**config.mk**
```make
export PLATFORM = asap7
export DESIGN_NAME = alu_exec_stage_flat
export DESIGN_NICKNAME = d
export VERILOG_FILES = /design/src/rtl/alu_exec_stage_if.sv /design/src/rtl/alu_exec_stage.sv /design/src/flat_wrapper.sv
export SDC_FILE = /design/constraint.sdc
export NUM_CORES = 1
export LEC_CHECK = 0
export BUFFER_PORTS_ARGS = -buffer_cell BUFx2_ASAP7_75t_R
export CAP_MARGIN = 20
export CORE_AREA = 1 1 25.5 25.7
export CORNER = TC
export CTS_CLUSTER_DIAMETER = 30
export DETAILED_ROUTE_END_ITERATION = 8
export DIE_AREA = 0 0 26.5 26.7
export GPL_ROUTABILITY_DRIVEN = 0
export GPL_TIMING_DRIVEN = 0
export PLACE_DENSITY = 0.63
export SLEW_MARGIN = 20
export SYNTH_ARGS = -nofsm -noshare
export SYNTH_HDL_FRONTEND = slang
export SYNTH_SLANG_ARGS = --single-unit
```
**constraint.sdc**
```tcl
# times in ps, capacitances in fF
create_clock -name clk -period 430 [get_ports clk]
set_clock_uncertainty 5 [all_clocks]
set_input_delay 64.5 -clock clk [delete_from_list [all_inputs] [get_ports clk]]
set_output_delay 64.5 -clock clk [all_outputs]
set_load 5 [all_outputs]
```
**src/rtl/alu_exec_stage_if.sv**
```systemverilog
// Handshake bundle between ALU decode, the execute stage and writeback.
// The master side is the upstream producer / downstream consumer pair that
// drives operands and out_ready; the slave side is the execute stage itself.
interface alu_exec_stage_if #(
  parameter int XLEN  = 32,
  parameter int TAG_W = 5
);
  logic             flush;
  logic             in_valid;
  logic             in_ready;
  logic [3:0]       in_alu_op;
  logic [XLEN-1:0]  in_a;
  logic [XLEN-1:0]  in_b;
  logic [TAG_W-1:0] in_rd;
  logic             out_valid;
  logic             out_ready;
  logic [XLEN-1:0]  out_result;
  logic [TAG_W-1:0] out_rd;
  logic             out_illegal;

  modport master (
    output flush, in_valid, in_alu_op, in_a, in_b, in_rd, out_ready,
    input  in_ready, out_valid, out_result, out_rd, out_illegal
  );

  modport slave (
    input  flush, in_valid, in_alu_op, in_a, in_b, in_rd, out_ready,
    output in_ready, out_valid, out_result, out_rd, out_illegal
  );
endinterface

```
**src/rtl/alu_exec_stage.sv**
```systemverilog
// RV32I integer ALU execute stage with a 2-entry (main + skid) output buffer.
// Latency: op accepted at edge N is presented on out_* right after edge N.
// Backpressure: in_ready = !skid_valid, a pure state decode; outputs hold while stalled.
//
// Ports:
//   clk, reset_n   clock and asynchronous active-low reset
//   io (slave)     flush, in_valid/in_ready + in_alu_op/in_a/in_b/in_rd,
//                  out_valid/out_ready + out_result/out_rd/out_illegal
module alu_exec_stage #(
  parameter int XLEN  = 32,
  parameter int TAG_W = 5
) (
  input  logic          clk,
  input  logic          reset_n,
  alu_exec_stage_if.slave io
);

  localparam int SHW = $clog2(XLEN);

  // ALUop encodings shared with the decoder
  localparam logic [3:0] ALU_ADD    = 4'd0;
  localparam logic [3:0] ALU_SUB    = 4'd1;
  localparam logic [3:0] ALU_AND    = 4'd2;
  localparam logic [3:0] ALU_OR     = 4'd3;
  localparam logic [3:0] ALU_XOR    = 4'd4;
  localparam logic [3:0] ALU_SLT    = 4'd5;
  localparam logic [3:0] ALU_SLTU   = 4'd6;
  localparam logic [3:0] ALU_SLL    = 4'd7;
  localparam logic [3:0] ALU_SRA    = 4'd8;
  localparam logic [3:0] ALU_SRL    = 4'd9;
  localparam logic [3:0] ALU_COPY_B = 4'd10;

  // Encoding is {skid_valid, main_valid}
  typedef enum logic [1:0] {
    EMPTY = 2'b00,
    ONE   = 2'b01,
    FULL  = 2'b11
  } state_t;

  state_t state, state_nxt;

  logic [XLEN-1:0]  alu_res;
  logic             alu_ill;
  logic [SHW-1:0]   shamt;

  logic [XLEN-1:0]  main_result, skid_result;
  logic [TAG_W-1:0] main_rd, skid_rd;
  logic             main_illegal, skid_illegal;

  logic main_valid, in_ready_int, accept, out_xfer;
  logic load_main_new, load_main_skid, load_skid_new;

  // ---------------- ALU ----------------
  assign shamt = io.in_b[SHW-1:0];

  always_comb begin
    alu_res = '0;
    alu_ill = 1'b0;
    case (io.in_alu_op)
      ALU_ADD:    alu_res = io.in_a + io.in_b;
      ALU_SUB:    alu_res = io.in_a - io.in_b;
      ALU_AND:    alu_res = io.in_a & io.in_b;
      ALU_OR:     alu_res = io.in_a | io.in_b;
      ALU_XOR:    alu_res = io.in_a ^ io.in_b;
      ALU_SLT:    alu_res[0] = ($signed(io.in_a) < $signed(io.in_b));
      ALU_SLTU:   alu_res[0] = (io.in_a < io.in_b);
      ALU_SLL:    alu_res = io.in_a << shamt;
      ALU_SRA:    alu_res = $unsigned($signed(io.in_a) >>> shamt);
      ALU_SRL:    alu_res = io.in_a >> shamt;
      ALU_COPY_B: alu_res = io.in_b;
      // ALU_XXX and unused codes still transfer, flagged as illegal
      default:    alu_ill = 1'b1;
    endcase
  end

  // ---------------- handshake control ----------------
  assign main_valid   = (state != EMPTY);
  assign in_ready_int = (state != FULL);
  assign accept       = io.in_valid & in_ready_int;
  assign out_xfer     = main_valid & io.out_ready;

  always_ff @(posedge clk or negedge reset_n) begin
    if (!reset_n) state <= EMPTY;
    else          state <= state_nxt;
  end

  always_comb begin
    state_nxt      = state;
    load_main_new  = 1'b0;
    load_main_skid = 1'b0;
    load_skid_new  = 1'b0;
    if (io.flush) begin
      // Squash everything; an out transfer this cycle was already seen
      // downstream, and any op handshaked now is dropped.
      state_nxt = EMPTY;
    end else begin
      case (state)
        EMPTY: begin
          if (accept) begin
            state_nxt     = ONE;
            load_main_new = 1'b1;
          end
        end
        ONE: begin
          if (accept && out_xfer) begin
            load_main_new = 1'b1;
          end else if (accept) begin
            // Main is stalled: park the new op so main stays stable
            state_nxt     = FULL;
            load_skid_new = 1'b1;
          end else if (out_xfer) begin
            state_nxt = EMPTY;
          end
        end
        FULL: begin
          if (out_xfer) begin
            state_nxt      = ONE;
            load_main_skid = 1'b1;
          end
        end
        default: state_nxt = EMPTY;
      endcase
    end
  end

  // ---------------- data registers ----------------
  always_ff @(posedge clk or negedge reset_n) begin
    if (!reset_n) begin
      main_result  <= '0;
      main_rd      <= '0;
      main_illegal <= 1'b0;
      skid_result  <= '0;
      skid_rd      <= '0;
      skid_illegal <= 1'b0;
    end else begin
      if (load_main_new) begin
        main_result  <= alu_res;
        main_rd      <= io.in_rd;
        main_illegal <= alu_ill;
      end else if (load_main_skid) begin
        main_result  <= skid_result;
        main_rd      <= skid_rd;
        main_illegal <= skid_illegal;
      end
      if (load_skid_new) begin
        skid_result  <= alu_res;
        skid_rd      <= io.in_rd;
        skid_illegal <= alu_ill;
      end
    end
  end

  assign io.in_ready    = in_ready_int;
  assign io.out_valid   = main_valid;
  assign io.out_result  = main_result;
  assign io.out_rd      = main_rd;
  assign io.out_illegal = main_illegal;

endmodule
```
**src/flat_wrapper.sv**
```systemverilog
// flat-port wrapper written by rule: the top's interface ports become plain ports
module alu_exec_stage_flat 
#(
  parameter int XLEN  = 32,
  parameter int TAG_W = 5
)
  (clk, reset_n, io_flush, io_in_valid, io_in_alu_op, io_in_a, io_in_b, io_in_rd, io_out_ready, io_in_ready, io_out_valid, io_out_result, io_out_rd, io_out_illegal);
  alu_exec_stage_if #(.XLEN(XLEN), .TAG_W(TAG_W)) io_i ();
  input  logic clk;
  input  logic reset_n;
  input wire logic [$bits(io_i.flush)-1:0] io_flush;
  input wire logic [$bits(io_i.in_valid)-1:0] io_in_valid;
  input wire logic [$bits(io_i.in_alu_op)-1:0] io_in_alu_op;
  input wire logic [$bits(io_i.in_a)-1:0] io_in_a;
  input wire logic [$bits(io_i.in_b)-1:0] io_in_b;
  input wire logic [$bits(io_i.in_rd)-1:0] io_in_rd;
  input wire logic [$bits(io_i.out_ready)-1:0] io_out_ready;
  output wire logic [$bits(io_i.in_ready)-1:0] io_in_ready;
  output wire logic [$bits(io_i.out_valid)-1:0] io_out_valid;
  output wire logic [$bits(io_i.out_result)-1:0] io_out_result;
  output wire logic [$bits(io_i.out_rd)-1:0] io_out_rd;
  output wire logic [$bits(io_i.out_illegal)-1:0] io_out_illegal;
  assign io_i.flush = io_flush;
  assign io_i.in_valid = io_in_valid;
  assign io_i.in_alu_op = io_in_alu_op;
  assign io_i.in_a = io_in_a;
  assign io_i.in_b = io_in_b;
  assign io_i.in_rd = io_in_rd;
  assign io_i.out_ready = io_out_ready;
  assign io_in_ready = io_i.in_ready;
  assign io_out_valid = io_i.out_valid;
  assign io_out_result = io_i.out_result;
  assign io_out_rd = io_i.out_rd;
  assign io_out_illegal = io_i.out_illegal;
  alu_exec_stage #(.XLEN(XLEN), .TAG_W(TAG_W)) u_core (.clk(clk), .reset_n(reset_n), .io(io_i));
endmodule
```
==> PnR_summary.wiki, run 1 <==
{| class="wikitable"
! Metric !! Value
|-
| Vertical die dimension || about 27 um
|-
| Standard cell area after detailed placement || 222 um2
|-
| Minimum setup slack in the final design || -13.7 ps
|-
| Commonest cells post-synth || AND2x2_ASAP7_75t_R (230), AO21x1_ASAP7_75t_R (221), INVx1_ASAP7_75t_R (145), BUFx2_ASAP7_75t_R (131), OA211x2_ASAP7_75t_R (123)
|-
| Utilization of the core after routing || 37.6%
|-
| Routed len/inst || 3.40 um
|-
| Actual slew at the worst max-slew pin || 131 ps
|-
| Library cells used by synthesis || 49
|-
| Number of flip-flops and latches in the synthesized netlist || 78
|-
| Upper clock frequency limit || 2250 MHz
|-
| CTS Buf Count || 9
|-
| Final setup violation count || 7
|-
| Startpoint kind of the worst setup timing path || primary input
|-
| Remaining max-slew budget at the tightest pin || 58.9%
|-
| Die X-Extent || 26.5 um
|-
| Hold Crit Class || primary input to async pin
|-
| Reg-to-reg critical path endpoint || u_core.io.out_result[21]
|-
| Synth-to-Final Area Change || 9.30%
|-
| Worst Setup Path Type || primary input to flip-flop
|-
| Hold violation count in the final report || 0
|-
| Maximum capacitance violations || 0
|-
| TritonCTS clock tree || done
|-
| DIE AREA || just over 700 um2
|-
| Per-instance average area after synthesis || 0.112 um2
|-
| Crit share post-route || 103%
|-
| Layout cell share with drive strength beyond 1 || 47.4%
|-
| Sequential-to-total area share from yosys stat || 14.3%
|-
| Final Non-Filler Cells || approximately 2200
|-
| Starting density of the core || 34.4%
|-
| Routed Antenna Nets || 0
|-
| Most frequently used cell type in the post-synthesis netlist || AND2x2_ASAP7_75t_R
|-
| Port Buf Inserts || 76
|-
| Static leakage || 177 nW
|-
| All-layer global routing usage || 12.2%
|-
| Failing checks || setup timing
|-
| Yosys warnings || 1
|-
| Main area contributors after synthesis || DFFASRHQNx1_ASAP7_75t_R (14%), AND2x2_ASAP7_75t_R (9.7%), AO21x1_ASAP7_75t_R (9.3%)
|-
| Most area-hungry cell type in the Yosys netlist || DFFASRHQNx1_ASAP7_75t_R
|-
| Share of the synthesized area in the top cell type || between 10% and 20%
|-
| Overflow after GRT || 0
|-
| Arr. time, crit path || 472 ps
|-
| CTS Buffer Depth || 2
|-
| # rows || 91
|-
| Required arrival time at the worst endpoint || 459 ps
|-
| Worst Setup End Kind || flip-flop
|-
| Hold slack || between 2 and 2.5 ps
|-
| Main synth FF type || DFFASRHQNx1_ASAP7_75t_R
|-
| Gate count of the mapped netlist || about 1900
|-
| Fillers || 2981
|-
| Number of nets in the final layout || 2110
|-
| Summed instance area of the synthesized netlist || 207 um2
|-
| PD cells || 5300 mW/mm2
|-
| Largest net degree at the start of global routing || 35
|-
| Post-layout minimum cycle time || 444 ps
|-
| Run status || finished, violations left
|-
| Clock root buffer master || BUFx8_ASAP7_75t_R
|-
| Number of cell instances on the worst register-to-register path || 7
|-
| RR Startpoint || u_core.state[0]
|-
| Count of pins on the block boundary || 118
|-
| Number of clock sinks || 78
|-
| Count of unresolved DRC violations after routing || 0
|-
| Number of pins exceeding their max-slew limit in the final report || 0
|-
| Detailed-routing iteration count for the pre-antenna-repair pass || 6
|-
| CP max FO || 10
|-
| Async set-or-reset flop fraction in the synthesized netlist || 100%
|-
| Final design area excluding fillers || ~230 um2
|-
| Clock network latency to the later pin of the worst-skew pair || 56 ps
|-
| Total via count after detailed routing || roughly 20000
|-
| Wire length of the first global-routing pass || 10600 um
|-
| Total number of H-tree levels || 3
|-
| Clock slew at the register clock pins of the worst setup and hold paths || 21 ps
|-
| Inserted Diodes || 0
|-
| Iteration-0 DRC Markers || 631
|-
| HPWL after detailed placement || 6170 um
|-
| Number of global-route vias before repair || 16900
|-
| Routed WL || ~7500 um
|-
| DR vias/cell || between 9 and 10
|-
| Number of placed instances, taps included || approximately 2200
|-
| Floorplan Core Area || 601 um2
|-
| Worst reg-to-reg setup slack || 122 ps
|-
| Unrepaired setup endpoints after global routing || true
|-
| Max VDD drop || about 2.7 mV
|}
[flip-flops by register name, indices dropped and copies added (netlist names)]
register and count:
u_core.io.out_illegal 1, u_core.io.out_rd 5, u_core.io.out_result 32, u_core.skid_illegal 1
u_core.skid_rd 5, u_core.skid_result 32, u_core.state 2
[power breakdown]
part,switching (mW),internal (mW)
Clock,0.0839,0.0970
Combinational,0.399,0.333
Sequential,0.0275,0.259
Total,0.510,0.688
[area by class of cell]
class,instances,area [um2],share of cell area [%]
multi-input combinational,1464,158,70.0
sequential,78,29.6,13.1
buffer,160,13.0,5.74
timing repair buffer,90,7.44,3.29
inverter,149,6.62,2.93
tap,182,5.31,2.35
tie,78,3.41,1.51
clock buffer,11,1.98,0.877
clock inverter,5,0.481,0.213
[worst max path at each step]
stage | from | to
final | io_in_b[1] | u_core.io.out_result[26]
after global routing | io_in_b[0] | u_core.io.out_result[0]
after CTS | io_in_b[0] | u_core.io.out_result[0]
after global placement | io_in_b[0] | u_core.skid_result[0]
after detailed placement | io_in_b[0] | u_core.skid_result[0]
after floorplan | io_in_b[0] | u_core.io.out_result[28]
[routing by layer]
layer	track usage (%)	vias to the layer above	wire [um]
M1	-	6935	-
M7	0	-	0
M2	28.3	10800	2520
M4	3.81	242	1220
M5	3.33	6	331
M3	24.2	2211	3470
M6	0	2	1
[repair_timing]
action / in CTS / in global routing
hold buffers: 0 / 0
pin swaps: 10 / 16
endpoints found under the setup margin: 18 / 12
gates resized for setup: 9 / 3
gates cloned: 0 / 0
setup buffers: 5 / 7
[per-stage QoR]
| stage | worst slack, ps | total power [mW] | setup TNS, ps |
|---|---|---|---|
| floorplan | -10.5 | 0.872 | -60.8 |
| global placement | -95.4 | 0.998 | -3039 |
| detailed placement | -97.0 | 1.00 | -3039 |
| CTS | -8.03 | 1.19 | -16.2 |
| global route | -18.1 | 1.23 | -69.4 |
| finish | -13.7 | 1.20 | -54.0 |
[worst max-delay path, stage by stage]
cell                  delay, ps
BUFx2_ASAP7_75t_R            22
BUFx3_ASAP7_75t_R            33
INVx2_ASAP7_75t_R            23
BUFx3_ASAP7_75t_R            33
BUFx3_ASAP7_75t_R            33
OA211x2_ASAP7_75t_R          45
NOR2x1_ASAP7_75t_R           19
AOI221x1_ASAP7_75t_R         29
OA21x2_ASAP7_75t_R           38
AO21x1_ASAP7_75t_R           24
OA211x2_ASAP7_75t_R          40
OA211x2_ASAP7_75t_R          46
AOI21x1_ASAP7_75t_R          14
[layout by cell type, fill, tap and decap left out, drive strengths merged, types with 3 or more instances in the layout]
cell       count
OA21          96
AOI21         74
AO21         223
NAND3          4
NOR2          51
NAND2        113
AOI22         10
TIEHI         78
OR3           42
OA22          18
AND3          57
AO221         57
AO31           6
XNOR2         35
OR2           44
AO32          27
AND2         231
XOR2          37
AOI221         7
AO222          7
BUF          261
OAI21         42
INV          154
OR4           17
OA222          5
DFFASRHQN     78
OAI22         16
OA211        123
OA33           3
AO22          10
AND4          15
AOI211         9
MAJ           73
AO211          4
[cell families after synthesis]
family	Yosys count	share of synthesized area, %
compound gates	740	41.1
simple gates	577	25.0
buf+inv	309	9.25
other cells	1	0.0211
xor+xnor	72	5.59
fa+ha+maj	75	4.83
flops	78	14.3
(Power assumes the default switching activity.)
==> inputs of run 2 (changes only) <==
--- a/config.mk
+++ b/config.mk
@@ -5,13 +5,14 @@
 export SDC_FILE = /design/constraint.sdc
 export NUM_CORES = 1
 export LEC_CHECK = 0
+export ABC_AREA = 1
 export BUFFER_PORTS_ARGS = -buffer_cell BUFx2_ASAP7_75t_R
 export CAP_MARGIN = 20
-export CORE_AREA = 1 1 25.5 25.7
+export CORE_AREA = 1 1 27.3 27.5
 export CORNER = TC
 export CTS_CLUSTER_DIAMETER = 30
 export DETAILED_ROUTE_END_ITERATION = 8
-export DIE_AREA = 0 0 26.5 26.7
+export DIE_AREA = 0 0 28.3 28.5
 export GPL_ROUTABILITY_DRIVEN = 0
 export GPL_TIMING_DRIVEN = 0
 export PLACE_DENSITY = 0.63
==> PnR_summary.wiki, run 2 <==
{| class="wikitable"
! Metric !! Value
|-
| Run status || finished clean
|-
| CP max FO || 10 (unchanged)
|-
| Port Buf Inserts || 90 (+18%)
|-
| Arr. time, crit path || 427 ps (-46 ps)
|-
| Max VDD drop || 2.84 mV (+5.6%)
|-
| DIE AREA || 807 um2 (+14%)
|-
| Most area-hungry cell type in the Yosys netlist || OAI21x1_ASAP7_75t_R
|-
| Cell family contributing the most delay on the critical path || buffers and inverters
|-
| Relative contribution of combinational cells to total power || 62.5% (+1.4 points)
|-
| Overflow after GRT || 0 (unchanged)
|-
| Vertical die dimension || 28.5 um (+6.7%)
|-
| Commonest non-fill, non-tap cells in the layout || OAI21x1_ASAP7_75t_R (326), NAND2x1_ASAP7_75t_R (298), AOI21x1_ASAP7_75t_R (254)
|-
| DR vias/cell || 8.14 (-11%)
|-
| Count of pins on the block boundary || 118 (unchanged)
|-
| HPWL after detailed placement || 7010 um (+14%)
|-
| Detailed-routing iteration count for the pre-antenna-repair pass || 6 (unchanged)
|-
| Setup bufs post-CTS || 0 (-5)
|-
| Routed Antenna Nets || 0 (unchanged)
|-
| CTS Buf Count || 9 (unchanged)
|-
| Internal power || 0.714 mW (+3.7%)
|-
| Hold violation count in the final report || 0 (unchanged)
|-
| Startpoint kind of the worst setup timing path || primary input
|-
| Slowest cell on the critical path || BUFx3_ASAP7_75t_R
|-
| Die X-Extent || 28.3 um (+6.8%)
|-
| Post-cts gate resize count || 0 (-9)
|-
| Routed WL || 8140 um (+8.1%)
|-
| Clock root buffer master || BUFx8_ASAP7_75t_R
|-
| Number of pins exceeding their max-slew limit in the final report || 0 (unchanged)
|-
| Number of clock sinks || 78 (unchanged)
|-
| Yosys warnings || 1 (unchanged)
|-
| Library cells used by synthesis || 49 (unchanged)
|-
| Static leakage || 196 nW (+11%)
|-
| Main area contributors after synthesis || OAI21x1_ASAP7_75t_R (16%), AOI21x1_ASAP7_75t_R (12%), DFFASRHQNx1_ASAP7_75t_R (12%)
|-
| Commonest cells post-synth || OAI21x1_ASAP7_75t_R (326), NAND2x1_ASAP7_75t_R (298), AOI21x1_ASAP7_75t_R (254), INVx1_ASAP7_75t_R (229), NOR2x1_ASAP7_75t_R (209)
|-
| Routed len/inst || 3.10 um (-8.9%)
|-
| Main synth FF type || DFFASRHQNx1_ASAP7_75t_R
|-
| Number of placed instances, taps included || 2613 (+19%)
|-
| Clock Power Share || 11.7% (-3.4 points)
|-
| Floorplan Core Area || 687 um2 (+14%)
|-
| Number of flip-flops and latches in the synthesized netlist || 78 (unchanged)
|-
| Net Sw Power || 0.687 mW (+35%)
|-
| Sequential-to-total area share from yosys stat || 12.4% (-1.9 points)
|-
| Post-layout minimum cycle time || 396 ps (-47.2 ps)
|-
| # rows || 97 (+6.6%)
|-
| Iteration-0 DRC Markers || 423 (-33%)
|-
| Per-instance average area after synthesis || 0.109 um2 (-2.7%)
|-
| Most common cell after layout, fill and taps aside || OAI21x1_ASAP7_75t_R
|-
| Flop pwr share || 25.8% (+1.9 points)
|-
| Switching fraction of total power || 49.0% (+6.5 points)
|-
| Count of unresolved DRC violations after routing || 0 (unchanged)
|-
| Async set-or-reset flop fraction in the synthesized netlist || 100% (unchanged)
|-
| CTS Hold Buffers Added || 1 (+1)
|-
| Summed instance area of the synthesized netlist || 239 um2 (+16%)
|-
| Total via count after detailed routing || 21400 (+6.0%)
|-
| CTS Buffer Depth || 2 (unchanged)
|-
| Total number of H-tree levels || 3 (unchanged)
|-
| Clock network latency to the later pin of the worst-skew pair || 55 ps (about the same)
|-
| Number of global-route vias before repair || 18500 (+9.0%)
|-
| Inserted Diodes || 0 (unchanged)
|-
| Actual slew at the worst max-slew pin || 131 ps (-0.355 ps)
|-
| Synth-to-Final Area Change || 8.31%
|-
| Remaining max-slew budget at the tightest pin || 59.0% (+0.11 points)
|-
| Worst Setup Path Type || primary input to flip-flop
|-
| Ordered list of cells on the worst path || BUFx2 > BUFx3 > BUFx3 > BUFx3 > OAI21x1 > NAND2x1 > OAI21x1 > NOR2x1 > NOR2x1 > AOI21x1 > NOR3x1 > OAI21x1 > NOR3x1 > OAI21x1
|-
| PD cells || 5410 mW/mm2 (+2.0%)
|-
| Required arrival time at the worst endpoint || 460 ps (about the same)
|-
| Number of nets in the final layout || 2462 (+17%)
|-
| Slowest cell delay on critical path || 43 ps (-3 ps)
|-
| Worst path buffer plus inverter count || 4 (-1)
|-
| Library cell appearing most often on the critical path || OAI21x1_ASAP7_75t_R
|-
| Unrepaired setup endpoints after global routing || false
|-
| Share of the synthesized area in the top cell type || 15.9% (+1.6 points)
|-
| Largest net degree at the start of global routing || 36 (+2.9%)
|-
| Most frequently used cell type in the post-synthesis netlist || OAI21x1_ASAP7_75t_R
|-
| Wire length of the first global-routing pass || 11600 um (+9.2%)
|-
| Maximum capacitance violations || 0 (unchanged)
|-
| Final setup violation count || 0 (-7)
|-
| Hold Crit Class || primary input to async pin
|-
| Crit share post-route || 92.2% (-11 points)
|-
| Gate count of the mapped netlist || 2201 (+19%)
|-
| All-layer global routing usage || 11.7% (-0.50 points)
|-
| Upper clock frequency limit || 2520 MHz (+12%)
|-
| TritonCTS clock tree || done
|-
| Worst Setup End Kind || flip-flop
|-
| Layout cell share with drive strength beyond 1 || 24.8% (-23 points)
|-
| Starting density of the core || 34.8% (+0.38 points)
|-
| Clock slew at the register clock pins of the worst setup and hold paths || 16 ps (-5 ps)
|-
| Final Non-Filler Cells || 2630 (+19%)
|-
| Hold slack || 16.7 ps (+14.2 ps)
|}
==> run 2: changes by cell type after synthesis, moves of 27 or more <==
cell / previous run / this run
OA211x2_ASAP7_75t_R: 123 / 4
OR2x2_ASAP7_75t_R: 44 / 11
INVx1_ASAP7_75t_R: 145 / 229
MAJx2_ASAP7_75t_R: 73 / 2
AO21x1_ASAP7_75t_R: 221 / 117
AND2x2_ASAP7_75t_R: 230 / 129
OAI21x1_ASAP7_75t_R: 42 / 326
AOI21x1_ASAP7_75t_R: 74 / 254
BUFx2_ASAP7_75t_R: 131 / 56
AO221x1_ASAP7_75t_R: 57 / 7
NOR2x1_ASAP7_75t_R: 49 / 209
NAND2x1_ASAP7_75t_R: 113 / 298
NAND3x1_ASAP7_75t_R: 4 / 31
==> run 2: path summary, 6_finish.rpt <==
path	start	end	slack, ps	cells after the start
min in group clk	io_in_rd[1]	u_core.skid_rd[1]	28	2
worst min-delay path	reset_n	u_core.state[0]	17	2
worst min register to register	u_core.skid_result[20]	u_core.skid_result[20]	50	1
worst max register to register	u_core.state[0]	u_core.io.out_result[27]	69	8
worst max-delay path	io_in_b[1]	u_core.io.out_result[26]	34	14
max in group asynchronous	reset_n	u_core.io.out_result[16]	340	3
==> run 2: final cells by class <==
class | count | area (um2)
fillers | 3470 | 428
flip-flops and latches | 78 | 29.6
tie cells | 78 | 3.41
clock inverters | 5 | 0.423
well taps | 243 | 7.09
multi-input cells | 1751 | 187
repair buffers | 93 | 7.29
plain buffers | 114 | 11.1
inverters | 257 | 11.8
clock buffers | 11 | 1.72
==> run 2: per-stage QoR <==
stage | util (%) | TNS (ps) | instance area [um2] | setup slack (ps) | power [mW]
floorplan | - | 0 | 243 | 55.3 | 1.07
global placement | 37.3 | -42.5 | 256 | -10.8 | 1.22
detailed placement | 37.4 | -48.5 | 257 | -12.5 | 1.23
CTS | 37.7 | 0 | 259 | 50.0 | 1.40
global route | 37.7 | 0 | 259 | 37.1 | 1.44
finish | 37.7 | 0 | 259 | 33.5 | 1.40
==> run 2: worst reg2reg max path, stage delays in order (launching register included) <==
cell	delay, ps
DFFASRHQNx1_ASAP7_75t_R	81
NOR2x1_ASAP7_75t_R	31
AND3x1_ASAP7_75t_R	34
INVx1_ASAP7_75t_R	28
AND2x2_ASAP7_75t_R	40
INVx1_ASAP7_75t_R	32
BUFx2_ASAP7_75t_R	44
OA21x2_ASAP7_75t_R	38
OAI21x1_ASAP7_75t_R	8
==> run 2: power groups by stage <==
stage	registers [mW]	logic (mW)	clock network, mW
floorplan	0.358	0.708	0
global placement	0.365	0.857	0
detailed placement	0.367	0.867	0
CTS	0.362	0.869	0.166
global route	0.365	0.905	0.173
finish	0.361	0.875	0.165
==> run 2: layer usage <==
| layer | wire (um) | vias to the layer above | GRT usage, % |
|---|---|---|---|
| M2 | 2810 | 11800 | 27.2 |
| M3 | 3880 | 1809 | 23.5 |
| M4 | 1210 | 189 | 4.07 |
| M7 | 0 | - | 0 |
| M6 | 0 | 0 | 0 |
| M5 | 241 | 2 | 2.30 |
| M1 | - | 7609 | - |
==> run 2: cells by family (layout without fill, tap and decap cells) <==
family                     after synthesis  count (layout)  synth area share, %
and+or+nand+nor                        829             829                 33.0
buffers and inverters                  371             480                 9.54
adders and majority gates                4               4                0.280
xor gates and xnor gates                60              60                 4.05
AOI/OAI and AO/OA                      858             858                 40.7
other                                    1              78               0.0183
DFF                                     78              78                 12.4
